## config.mk

```make
export PLATFORM = ihp-sg13g2
export DESIGN_NAME = xbar_input_arbiter
export DESIGN_NICKNAME = d
export VERILOG_FILES = /design/src/rtl/xbar_input_arbiter.sv
export SDC_FILE = /design/constraint.sdc
export NUM_CORES = 1
export LEC_CHECK = 0
export BUFFER_PORTS_ARGS = -buffer_cell sg13g2_buf_2
export CORE_ASPECT_RATIO = 1.4
export CORE_UTILIZATION = 33
export CTS_BUF_LIST = sg13g2_buf_8
export DETAILED_ROUTE_END_ITERATION = 8
export HOLD_SLACK_MARGIN = 0.06
export PLACE_DENSITY = 0.83
export SLEW_MARGIN = 20
export SYNTH_ARGS = -nofsm -noshare
export SYNTH_HDL_FRONTEND = slang
export SYNTH_SLANG_ARGS = --single-unit
```

## constraint.sdc

```tcl
create_clock -name clk -period 1 [get_ports clk]
set_input_delay 0.15 -clock clk [delete_from_list [all_inputs] [get_ports clk]]
set_output_delay 0.15 -clock clk [all_outputs]
set_load 0.1 [all_outputs]
```

## src/rtl/xbar_input_arbiter.sv

```systemverilog
// Round-robin input arbiter for a blocking crossbar.
// Issues the control word, then gates the granted source for a burst.
module xbar_input_arbiter #(
  parameter int BIT_WIDTH         = 32,
  parameter int N_INPUTS          = 2,
  parameter int N_OUTPUTS         = 2,
  parameter int CONTROL_BIT_WIDTH = 42,
  parameter int MAX_BURST         = 4
) (
  input  logic                            clk,
  input  logic                            reset,
  input  logic [N_INPUTS*BIT_WIDTH-1:0]   src_msg,
  input  logic [N_INPUTS-1:0]             src_val,
  output logic [N_INPUTS-1:0]             src_rdy,
  output logic [N_INPUTS*BIT_WIDTH-1:0]   xbar_msg,
  output logic [N_INPUTS-1:0]             xbar_val,
  input  logic [N_INPUTS-1:0]             xbar_rdy,
  output logic [CONTROL_BIT_WIDTH-1:0]    control,
  output logic                            control_val,
  input  logic                            control_rdy
);

  localparam int IW = $clog2(N_INPUTS);
  localparam int DW = $clog2(N_OUTPUTS);
  localparam int BW = $clog2(MAX_BURST + 1);

  localparam logic [0:0] IDLE = 1'b0;
  localparam logic [0:0] XFER = 1'b1;

  logic [0:0]    state;
  logic [IW-1:0] prio_ptr;
  logic [IW-1:0] grant_in;
  logic [DW-1:0] grant_out;
  logic [BW-1:0] burst_cnt;

  logic [DW-1:0] dest [N_INPUTS];
  logic [IW-1:0] winner;
  logic [IW-1:0] idx;
  logic [IW-1:0] next_ptr;
  logic          found;
  logic          g_val;
  logic          g_rdy;
  logic          match;
  logic          fire;
  logic          last;
  logic          rel;

  // Modular increment without assuming N_INPUTS is a power of two
  function automatic logic [IW-1:0] wrap_add(
    input logic [IW-1:0] a,
    input int            k
  );
    int s;
    s = int'(a) + k;
    if (s >= N_INPUTS) s = s - N_INPUTS;
    return IW'(s);
  endfunction

  assign xbar_msg = src_msg;

  always_comb begin
    for (int i = 0; i < N_INPUTS; i++) begin
      dest[i] = src_msg[i*BIT_WIDTH+BIT_WIDTH-1 -: DW];
    end
  end

  always_comb begin
    found  = 1'b0;
    winner = '0;
    idx    = '0;
    for (int k = 0; k < N_INPUTS; k++) begin
      idx = wrap_add(prio_ptr, k);
      if (!found && src_val[idx]) begin
        found  = 1'b1;
        winner = idx;
      end
    end
  end

  assign next_ptr = wrap_add(grant_in, 1);
  assign g_val    = src_val[grant_in];
  assign g_rdy    = xbar_rdy[grant_in];
  assign match    = dest[grant_in] == grant_out;
  assign fire     = (state == XFER) && g_val && g_rdy && match;
  assign last     = burst_cnt == BW'(MAX_BURST - 1);
  assign rel      = (fire && last) || !g_val || !match;

  // Outputs are held quiet while reset is asserted
  always_comb begin
    src_rdy     = '0;
    xbar_val    = '0;
    control_val = 1'b0;
    control     = '0;
    if (reset) begin
      if (state == IDLE) begin
        control_val = found;
        if (found) begin
          control[CONTROL_BIT_WIDTH-1 -: IW]    = winner;
          control[CONTROL_BIT_WIDTH-1-IW -: DW] = dest[winner];
        end
      end else begin
        xbar_val[grant_in] = g_val && match;
        src_rdy[grant_in]  = g_rdy && match;
      end
    end
  end

  always_ff @(posedge clk) begin
    if (!reset) begin
      state     <= IDLE;
      prio_ptr  <= '0;
      grant_in  <= '0;
      grant_out <= '0;
      burst_cnt <= '0;
    end else begin
      case (state)
        IDLE: begin
          if (found && control_rdy) begin
            grant_in  <= winner;
            grant_out <= dest[winner];
            burst_cnt <= '0;
            state     <= XFER;
          end
        end
        XFER: begin
          if (fire) burst_cnt <= burst_cnt + 1'b1;
          if (rel) begin
            prio_ptr <= next_ptr;
            state    <= IDLE;
          end
        end
        default: state <= IDLE;
      endcase
    end
  end

endmodule

```

### Word-level counts from Yosys, hierarchy flattened

Cells that the tools add are included.

* word-level logic and storage cells: 84
* output and inout port bits: 111
* input bits: 71
* register bits: 7

* mux-type cells: 38
* eq/ne operators: 4
* order comparisons: 9
* reductions and logical operators: 17
* bitwise operators: 5
* $add $sub $neg: 6

Operators with widths (count)
* $mux 1: 26
* $mux 2: 7
* $logic_and 1x1->1: 9
* $ge 2x2->1 const B: 4
* $lt 1x2->1 const B: 3
* $mux 3: 2
* $pmux 3 s2: 1
* $reduce_and 2->1: 3
* $add 1x1->2 const B: 2
* $and 2x2->2: 2
* $ne 2x1->1 const B: 2
* $not 1->2: 2
* $add 3x1->3 const B: 1
* $eq 3x2->1 const B: 1
* $logic_not 1->1: 3
* $sub 1x1->1 const B: 3
* $ge 1x2->1 const B: 1
* $logic_or 1x1->1: 2
* $pmux 1 s2: 1
* $demux 1 s1: 1
* $eq 1x1->1: 1
* $ge 1x1->1 const B: 1
* $not 1->1: 1

### Longest topological paths before layout

Gate-level depths: netlist of run 1.

* depth in word-level cells: 15
* gate-level depth with buffers: 6
* mapped depth without buffers: 4

### Worst setup path before layout of run 1

No wires, ideal clock.

* path type: flip-flop to output port
* from: register grant_in
* to: output xbar_val[1]
* setup slack: -0.301 ns
* path buffers: 1
* stages on the path, launching flop included: 4
* arrival: 1.151 ns
* required time: 0.850 ns
* cells stage by stage: dfrbpq_1 > buf_8 > mux4_1 > nor2_1

* word-level cells in the longest chain between the ends: 9
* elaborated cells on any way between the ends: 16
* classes of those cells: 2 x order compare; 1 x eq/ne; 9 x mux; 2 x bitwise; 2 x reduce/logical

RTL lines
* start, declared: line 32 `logic [IW-1:0] grant_in;`
* start signal, assigned: line 119 `grant_in <= winner;`
* $not 1->2 (not written as such): line 83 `assign match = dest[grant_in] == grant_out;`
* $mux 1 (not written as such) (3 in series): line 83
* $eq 1x1->1: line 83
* $logic_and 1x1->1: line 102 `xbar_val[grant_in] = g_val && match;`
* $and 2x2->2 (no source line) (*)
* $mux 2 (*): line 95 `if (state == IDLE) begin`
* $mux 2 (*): line 94 `if (reset) begin`
* end, declared: line 16 `output logic [N_INPUTS-1:0] xbar_val,`

Mark *: on every way between the ends. The rest lies on a longest branch, timed or not. The select of a mux whose other input is x is not followed.

### Worst setup path in the final report of run 1

* from: register grant_in
* to: output src_rdy[1]

* word-level cells in the longest chain between the ends: 9
* elaborated cells on any way between the ends: 16
* classes of those cells: 2 x order compare; 1 x eq/ne; 9 x mux; 2 x bitwise; 2 x reduce/logical

RTL lines
* $not 1->2 (not written as such): line 83
* $mux 1 (not written as such) (3 in series): line 83
* $eq 1x1->1: line 83
* $logic_and 1x1->1: line 103 `src_rdy[grant_in] = g_rdy && match;`
* $and 2x2->2 (no source line) (*)
* $mux 2 (*): line 95
* $mux 2 (*): line 94
* end, declared: line 14 `output logic [N_INPUTS-1:0] src_rdy,`

Marked as above.

==> results of run 1 <==
[cells in the mapped netlist]
cell type and count:
a21o_1 1, a21oi_1 11, a22oi_1 1, and2_1 5, and3_1 1, buf_1 105
buf_8 2, dfrbpq_1 7, inv_1 5, mux2_1 1, mux4_1 2, nand2_1 9
nand2b_1 5, nand3_1 10, nand3b_1 3, nand4_1 1, nor2_1 3, nor2b_1 6
nor2b_2 1, nor3_1 1, o21ai_1 6, or2_2 1, tiehi 1, tielo 1
xnor2_1 1, xor2_1 1
[per-stage QoR]
| stage | std cells | setup TNS (ns) | util [%] |
|---|---|---|---|
| 3_5_place_dp | 154 | 0 | 34.3 |
| 6_report | 166 | -0.141 | 37.9 |
| 4_1_cts | 161 | -0.160 | 36.2 |
| 3_3_place_gp | 154 | 0 | 34.3 |
| 5_1_grt | 166 | -0.764 | 37.9 |
| 2_1_floorplan | 236 | -0.0517 | - |
[cells by family (layout without fill, tap and decap cells)]
logic type / count (synthesis) / count (layout) / synth area share (%)
multiplexers: 3 / 3 / 4.93
AND/OR/NAND/NOR: 46 / 46 / 21.8
other: 2 / 47 / 0.759
XOR/XNOR: 2 / 2 / 1.52
buffers and inverters: 112 / 42 / 43.7
AO/OA/AOI/OAI: 19 / 19 / 9.30
flip-flops: 7 / 7 / 17.9
[state kept, by name (all words and copies together), names as in the netlist]
name and count:
burst_cnt 3, grant_in 1, grant_out 1, prio_ptr 1, state 1
[timing repair]
action,CTS,global route
setup endpoints to repair,4,10
resized for setup,3,11
setup buffers,3,5
pin swaps,4,9
endpoints found under the hold margin,0,0
[routing by layer]
metal | up-vias | wire [µm] | GRT usage (%) | part of all wire [%]
Metal4 | 4 | 140 | 0.730 | 3.4
Metal3 | 26 | 1800 | 6.84 | 44
Metal5 | - | 7 | 0 | 0.17
Metal2 | 361 | 2180 | 10.9 | 53
Metal1 | 417 | - | - | -
[critical path, delay by kind of cell (launching register included)]
family	cells	cell delay [ns]
buffers and inverters	2	0.21
and+or+nand+nor	2	0.20
AOI/OAI and AO/OA	2	0.17
DFF	1	0.20
[power groups by stage]
stage / Sequential [mW] / Clock (mW) / Combinational, mW
global placement: 0.410 / 0 / 0.499
floorplan: 0.406 / 0 / 0.943
finish: 0.409 / 0.308 / 0.538
detailed placement: 0.410 / 0 / 0.501
CTS: 0.408 / 0.313 / 0.507
global route: 0.411 / 0.328 / 0.563
[final timing paths]
check / start / to / slack (ns) / cells after the start
hold reg to reg: state$_SDFF_PN0_ / state$_SDFF_PN0_ / 0.35 / 2
hold / removal: reset / grant_out$_SDFFE_PN0P_ / 0.24 / 3
setup / recovery: grant_in$_SDFFE_PN0P_ / src_rdy[1] / -0.05 / 6
setup reg to reg: grant_in$_SDFFE_PN0P_ / prio_ptr$_SDFFE_PN0P_ / -0.02 / 7
[layout make-up]
class / count / area (µm²)
clock inverter: 1 / 5.44
inverter: 5 / 27.2
fill: 367 / 3450
tie: 47 / 341
clock buffer: 3 / 70.8
multi-input combinational: 70 / 764
timing repair buffer: 33 / 548
sequential: 7 / 347
==> metrics.txt, run 1 <==
run status=finished, violations left; failing checks=negative setup slack; Crit path top cell by count=o21ai_1; n_diodes=0; unrepaired setup endpoints after global routing=yes; Internal Pwr Total=735 µW; post-synthesis cell type count=26; Post-DP Area=1900 µm²; share of layout cells above drive strength 1=25.3%; worst-skew pair later-pin latency=0.12 ns; Post-Place Setup Slack=0.0299 ns; worst-margin pin slew=0.236 ns; nets=238; min setup slack post-route=-0.0466 ns; first-pass GRT wire length=6010 µm; fin crit period=1.05 ns; CTS Sinks=7; Max stage delay on crit path=0.20 ns; crit-path max FO=7; Design Area, Final=2100 µm²; Vias/cell=4.87; sw power=520 µW; CTS tree=built; antenna viol nets, final=0; Net Sw Frac=41.4%; DRC=0; critical path type=flop to output port; MaxCap Viol Count=0; Setup Skew=0.00115 ns; crit-path cells=buf_8 -> nand3b_1 -> o21ai_1 -> o21ai_1 -> nor2_2 -> buf_16; Worst EP arrival=0.90 ns; final period utilization=105%; CTS clk-pin slew, worst paths=0.02 ns; most frequent cells in the layout=40 x tielo, 13 x buf_2, 10 x nand3_1, 10 x a21oi_1, 10 x buf_1; routed length per instance=24.9 µm; DRT iter0 DRCs=72; Die ar.=12400 µm²; Final Power=1.26 mW; Worst setup SP type=flop; max-fanout violation count=0; combinational fraction of design power=42.8%; Die X=99.3 µm; total core area=5550 µm²; crit end category=output port; Final Max Slew Viols=0; CTS Root Cell=buf_8; Pleak=229 nW; Max clock buf depth=2; Hold Slack=0.236 ns; CTS Hold Bufs=0; Avg Inst Size Synth=10.0 µm²; DP HPWL=3360 µm; Final Setup Violations=7; highest clock rate=0.955 GHz; DIE HEIGHT=125 µm; slowest stage cell, crit path=dfrbpq_2; GPL Wtd Cong=0.537; final wirelength=4130 µm; post-synth top area share=39.8%; Initial Util=34.5%; Total GRT Usage=4.51%; yosys warns=1; peak supply drop=0.00261 V; synth-to-layout area growth=9.96%; IO buf count=17; total grt overflow=0; # IOs=182; Syn Inst Count=191; CTS Buf Count=3; slew margin rel.=90.6%; CP required=0.85 ns; commonest non-fill, non-tap cell in the layout=tielo; sequential area share after synthesis=17.9%; vias in the first global route=871; type of the most critical hold path=input pin to flop; largest net degree at the start of global routing=9; Final Hold Fails=0; clock share of power=24.6%; Pre-Repair DR Iteration Count=4; Yosys reg bits=7; # rows=23; via count=808; Mapped Area=1910 µm²; part of the power in registers=32.6%; # H-tree levels=1; initial antenna violation count=0; Synth area leaders=buf_1 40%, dfrbpq_1 18%, a21oi_1 5.2%; # Taps=0; Power Density=597 nW/µm²; cell taking the most area after synthesis=buf_1
Note: power is estimated with default switching activity, not from simulation.
==> inputs of run 2 (changes only) <==
==> config.mk (replaced) <==
export PLATFORM = ihp-sg13g2
export DESIGN_NAME = xbar_input_arbiter
export DESIGN_NICKNAME = d
export VERILOG_FILES = /design/src/rtl/xbar_input_arbiter.sv
export SDC_FILE = /design/constraint.sdc
export NUM_CORES = 1
export LEC_CHECK = 0
export ABC_AREA = 1
export CORE_AREA = 18 18 81 84
export CTS_BUF_LIST = sg13g2_buf_8
export DETAILED_ROUTE_END_ITERATION = 8
export DIE_AREA = 0 0 99 102
export DONT_BUFFER_PORTS = 1
export HOLD_SLACK_MARGIN = 0.06
export SLEW_MARGIN = 20
export SYNTH_ARGS = -nofsm -noshare
export SYNTH_HDL_FRONTEND = slang
export SYNTH_SLANG_ARGS = --single-unit
==> constraint.sdc (replaced) <==
create_clock -name clk -period 1.4 [get_ports clk]
set_input_delay 0.21 -clock clk [delete_from_list [all_inputs] [get_ports clk]]
set_output_delay 0.21 -clock clk [all_outputs]
set_load 0.1 [all_outputs]
==> run 2 against run 1 <==
The flow now finishes without violations. Largest cell class unchanged. Die area is 19% lower. Clock-buffer cell count stayed put. Synthesized cell count is 7.9% lower. Sequential power is 28% lower. Worst hold slack worse by 0.060 ns. Combinational power is 44% lower. Core utilization is 2.6 points lower. Cell count is 23% lower. Design area is 33% lower. First-iteration DRC count is 26% lower. Register-to-register slack better by 0.40 ns. Worst setup slack better by 0.21 ns.
==> metrics.txt, run 2 <==
RR Startpoint=state$_SDFF_PN0_; routed length per instance=23.0 µm; Avg Inst Size Synth=9.31 µm²; CTS Sinks=7; DRC=0; via count=600; Synth Flop Type=dfrbpq_1; post-synth top area share=46.1%; CTS Hold Bufs=0; slew margin rel.=82.8%; final std cells w/o fill=128; Power Density=579 nW/µm²; antenna viol nets, final=0; CTS tree=built; Post-synth top cells=104 x buf_1, 15 x nand2_1, 10 x a21oi_1; commonest non-fill, non-tap cell in the layout=tielo; hold path startpoint=reset; peak supply drop=0.00398 V; Die X=99 µm; max reg flops=3; CTS Root Cell=buf_8; Yosys reg bits=7; IO buf count=0; nets=200; Max clock buf depth=2; Initial Util=40.9%; final period utilization=88.6%; n_diodes=0; fin crit period=1.24 ns; Final Setup Violations=0; # H-tree levels=1; total core area=4010 µm²; post-CTS setup repair buffer count=0; most frequent cells in the layout=40 x tielo, 15 x nand2_1, 10 x a21oi_1; CTS resizes=0; MaxCap Viol Count=0; share of layout cells above drive strength 1=10.9%; total placed cells including tap cells=124; worst-skew pair later-pin latency=0.12 ns; Post-Place Setup Slack=0.201 ns; post-synthesis cell type count=18; sequential area share after synthesis=20.9%; Total GRT Usage=4.08%; DRT iter0 DRCs=53; critical path type=flop to output port; total grt overflow=0; CP startpoint=grant_in$_SDFFE_PN0P_; crit-path cells=inv_4 -> nand2_1 -> nand2_1 -> nand2_1 -> nand2_2 -> nand2_1 -> nor3_1 -> buf_8; crit-path max FO=8; # IOs=182; DIE HEIGHT=102 µm; run status=finished, final reports clean; Crit path top cell by count=nand2_1; Die ar.=10100 µm²; Pre-Repair DR Iteration Count=4; worst-margin pin slew=0.430 ns; # Taps=0; highest clock rate=0.807 GHz; CTS clk-pin slew, worst paths=0.02 ns; GPL Wtd Cong=0.510; final wirelength=2950 µm; Worst EP arrival=1.03 ns; Mapped Area=1640 µm²; Max stage delay on crit path=0.22 ns; initial antenna violation count=0; Syn Inst Count=176; first-pass GRT wire length=4400 µm; DP HPWL=2570 µm; crit end category=output port; Vias/cell=4.69; vias in the first global route=654; cell taking the most area after synthesis=buf_1; Final Hold Fails=0; Synth area leaders=buf_1 46%, dfrbpq_1 21%, nand2_1 6.6%; synth-to-layout area growth=-13.6%; Pleak=163 nW; max-fanout violation count=0; unrepaired setup endpoints after global routing=no; final core occ=35.3%; min setup slack post-route=0.160 ns; Final Max Slew Viols=0; Worst setup SP type=flop; CP required=1.19 ns; slowest stage cell, crit path=dfrbpq_2; type of the most critical hold path=input pin to flop; # rows=17; largest net degree at the start of global routing=9; Setup Skew=0.00161 ns; most common cell in the synthesized netlist=buf_1; Top reg by flops=burst_cnt; CTS Buf Count=3; yosys warns=1
## run 2: cell count changes after synthesis, sizes merged, moves of 3 or more
cell    before  now
nor2b        7    3
and2         5    0
nand3b       3    0
nand2b       5    1
buf        107  104
nand2        9   16
nor3         1    5
nand3       10    6
inv          5    9
## run 2: layout make-up
| class | count | area (µm²) |
|---|---|---|
| clock inverter | 1 | 5.44 |
| timing repair buffer | 7 | 116 |
| inverter | 9 | 54.4 |
| fill | 280 | 2590 |
| multi-input combinational | 54 | 483 |
| clock buffer | 3 | 70.8 |
| tie | 47 | 341 |
| sequential | 7 | 345 |
## run 2: per-stage QoR
stage	total power, mW	hold slack (ns)	cell area [µm²]	TNS [ns]
6_report	0.819	0.176	1420	0
5_1_grt	0.850	0.180	1420	0
4_1_cts	0.817	0.176	1370	0
3_5_place_dp	0.590	0.283	1300	0
3_3_place_gp	0.587	0.280	1300	0
2_1_floorplan	0.949	0.265	1980	-1.29
## run 2: report_power, final
group | switching, mW | internal [mW]
logic | 0.275 | 0.0253
clock network | 0.0644 | 0.159
registers | 0.00895 | 0.286
total | 0.348 | 0.471
## run 2: path summary, 6_finish.rpt
check | end | slack, ns | cells after the start
min | grant_out$_SDFFE_PN0P_ | 0.18 | 2
min reg2reg | prio_ptr$_SDFFE_PN0P_ | 0.28 | 2
max reg2reg | burst_cnt[0]$_SDFFE_PN0P_ | 0.38 | 5
max | xbar_val[1] | 0.16 | 8
## run 2: cells by family (layout without fill, tap and decap cells)
group / count (synthesis) / count (layout) / synth area share [%]
AO/OA/AOI/OAI: 16 / 16 / 8.86
XOR/XNOR: 1 / 1 / 0.886
buffers and inverters: 113 / 20 / 49.4
flip-flops: 7 / 7 / 20.9
other: 2 / 47 / 0.886
AND/OR/NAND/NOR: 37 / 37 / 19.0
## run 2: critical path: cells and delay by family, from the launching register on
family	cells	cell delay (ns)
AND/OR/NAND/NOR	6	0.48
buffers and inverters	2	0.21
flip-flops	1	0.22
## run 2: metal layers
layer	global-route usage (%)	routed length, µm	up-vias
Metal2	10.2	1580	273
Metal1	-	-	309
Metal4	0.376	39	0
Metal3	6.13	1320	18
Metal5	0	0	-
==> inputs of run 3 (changes only) <==
--- a/config.mk
+++ b/config.mk
@@ -12,6 +12,7 @@
 export DIE_AREA = 0 0 99 102
 export DONT_BUFFER_PORTS = 1
 export HOLD_SLACK_MARGIN = 0.06
+export RECOVER_POWER = 100
 export SLEW_MARGIN = 20
 export SYNTH_ARGS = -nofsm -noshare
 export SYNTH_HDL_FRONTEND = slang
==> run 3 against run 2 <==
Clock power is essentially flat. Worst setup slack lost 0.025 ns. Largest power group unchanged. Critical path depth is the same. Global-route usage is the same. Worst hold slack is essentially flat. Highest routed layer unchanged. Clock skew is essentially flat. Fmax shrank 2.0%. Die area is the same. Design area shrank 2.1%. Cell count is the same.
==> metrics.txt, run 3 (synthesis results as in run 2) <==
run status=finished, final reports clean; final std cells w/o fill=128; DP HPWL=2570 µm; Setup Skew=0.00158 ns; Pleak=164 nW; CP required=1.19 ns; initial antenna violation count=0; antenna viol nets, final=0; Final Setup Violations=0; most frequent cells in the layout=40 x tielo, 15 x nand2_1, 10 x a21oi_1; crit-path leading delay family=simple AND/OR/NAND/NOR gates; share of layout cells above drive strength 1=9.38%; Worst setup SP type=flop; Die X=99 µm; Top reg by flops=burst_cnt; max-fanout violation count=0; # IOs=182; Power Density=587 nW/µm²; Total GRT Usage=4.08%; routed length per instance=23.1 µm; final wirelength=2950 µm; Worst EP arrival=1.06 ns; total placed cells including tap cells=124; # Taps=0; IO buf count=0; Crit path buffers/inverters=2; crit end category=output port; slowest stage cell, crit path=dfrbpq_2; largest net degree at the start of global routing=9; CTS Sinks=7; # rows=17; total core area=4010 µm²; highest clock rate=0.790 GHz; via count=596; Initial Util=40.9%; Max stage delay on crit path=0.22 ns; Final Max Slew Viols=0; worst-margin pin slew=0.429 ns; Die ar.=10100 µm²; post-CTS setup repair buffer count=0; Final Hold Fails=0; CTS Buf Count=3; # H-tree levels=1; GPL Wtd Cong=0.510; nets=200; Max clock buf depth=2; vias in the first global route=654; CTS clk-pin slew, worst paths=0.02 ns; crit-path max FO=8; CTS Root Cell=buf_8; commonest non-fill, non-tap cell in the layout=tielo; total grt overflow=0; n_diodes=0; peak supply drop=0.00398 V; CTS Hold Bufs=0; fin crit period=1.27 ns; DRT iter0 DRCs=55; synth-to-layout area growth=-15.4%; Hold Slack=0.176 ns; DIE HEIGHT=102 µm; critical path type=flop to output port; Crit path top cell by count=nand2_1; final period utilization=90.4%; min setup slack post-route=0.135 ns; slew margin rel.=82.9%; fillers=284; crit-path cells=inv_4 -> nand2_1 -> nand2_1 -> nand2_1 -> nand2_2 -> nand2_1 -> nor3_1 -> buf_8; first-pass GRT wire length=4400 µm; type of the most critical hold path=input pin to flop; DRC=0; MaxCap Viol Count=0; worst-skew pair later-pin latency=0.12 ns; CTS resizes=0; Post-Place Setup Slack=0.201 ns; unrepaired setup endpoints after global routing=no; max reg flops=3; Pre-Repair DR Iteration Count=4; Vias/cell=4.66; CTS tree=built
-- run 3: metrics by stage --
stage          util [%]  TNS, ns  power [mW]  cell area, µm²
2_1_floorplan         -    -1.29       0.949            1980
3_3_place_gp       32.4        0       0.587            1300
3_5_place_dp       32.4        0       0.590            1300
4_1_cts            34.3        0       0.817            1370
5_1_grt            34.6        0       0.845            1390
6_report           34.6        0       0.814            1390
-- run 3: cell type report --
class                   instances  area [µm²]  share of cell area, %
repair buffers                  7        94.3                   6.81
clock buffers                   3        70.8                   5.10
flip-flops and latches          7         345                   24.9
tie cells                      47         341                   24.6
multi-input cells              54         475                   34.3
inverters                       9        54.4                   3.93
clock inverters                 1        5.44                  0.393
-- run 3: routing by layer --
layer	track usage (%)	wire length (µm)	vias to the layer above
Metal1	-	-	309
Metal5	0	0	-
Metal2	10.2	1590	271
Metal4	0.376	29	0
Metal3	6.13	1330	16
-- run 3: final timing paths --
path,from,to,slack [ns],cells past startpoint
max,grant_in$_SDFFE_PN0P_,xbar_val[1],0.13,8
min,reset,grant_out$_SDFFE_PN0P_,0.18,2
max reg2reg,state$_SDFF_PN0_,burst_cnt[0]$_SDFFE_PN0P_,0.40,5
min reg2reg,prio_ptr$_SDFFE_PN0P_,prio_ptr$_SDFFE_PN0P_,0.28,2
-- run 3: report_power, final --
part	internal, mW	switching, mW
registers	0.286	0.00872
logic	0.0214	0.274
clock network	0.159	0.0643
total	0.467	0.347
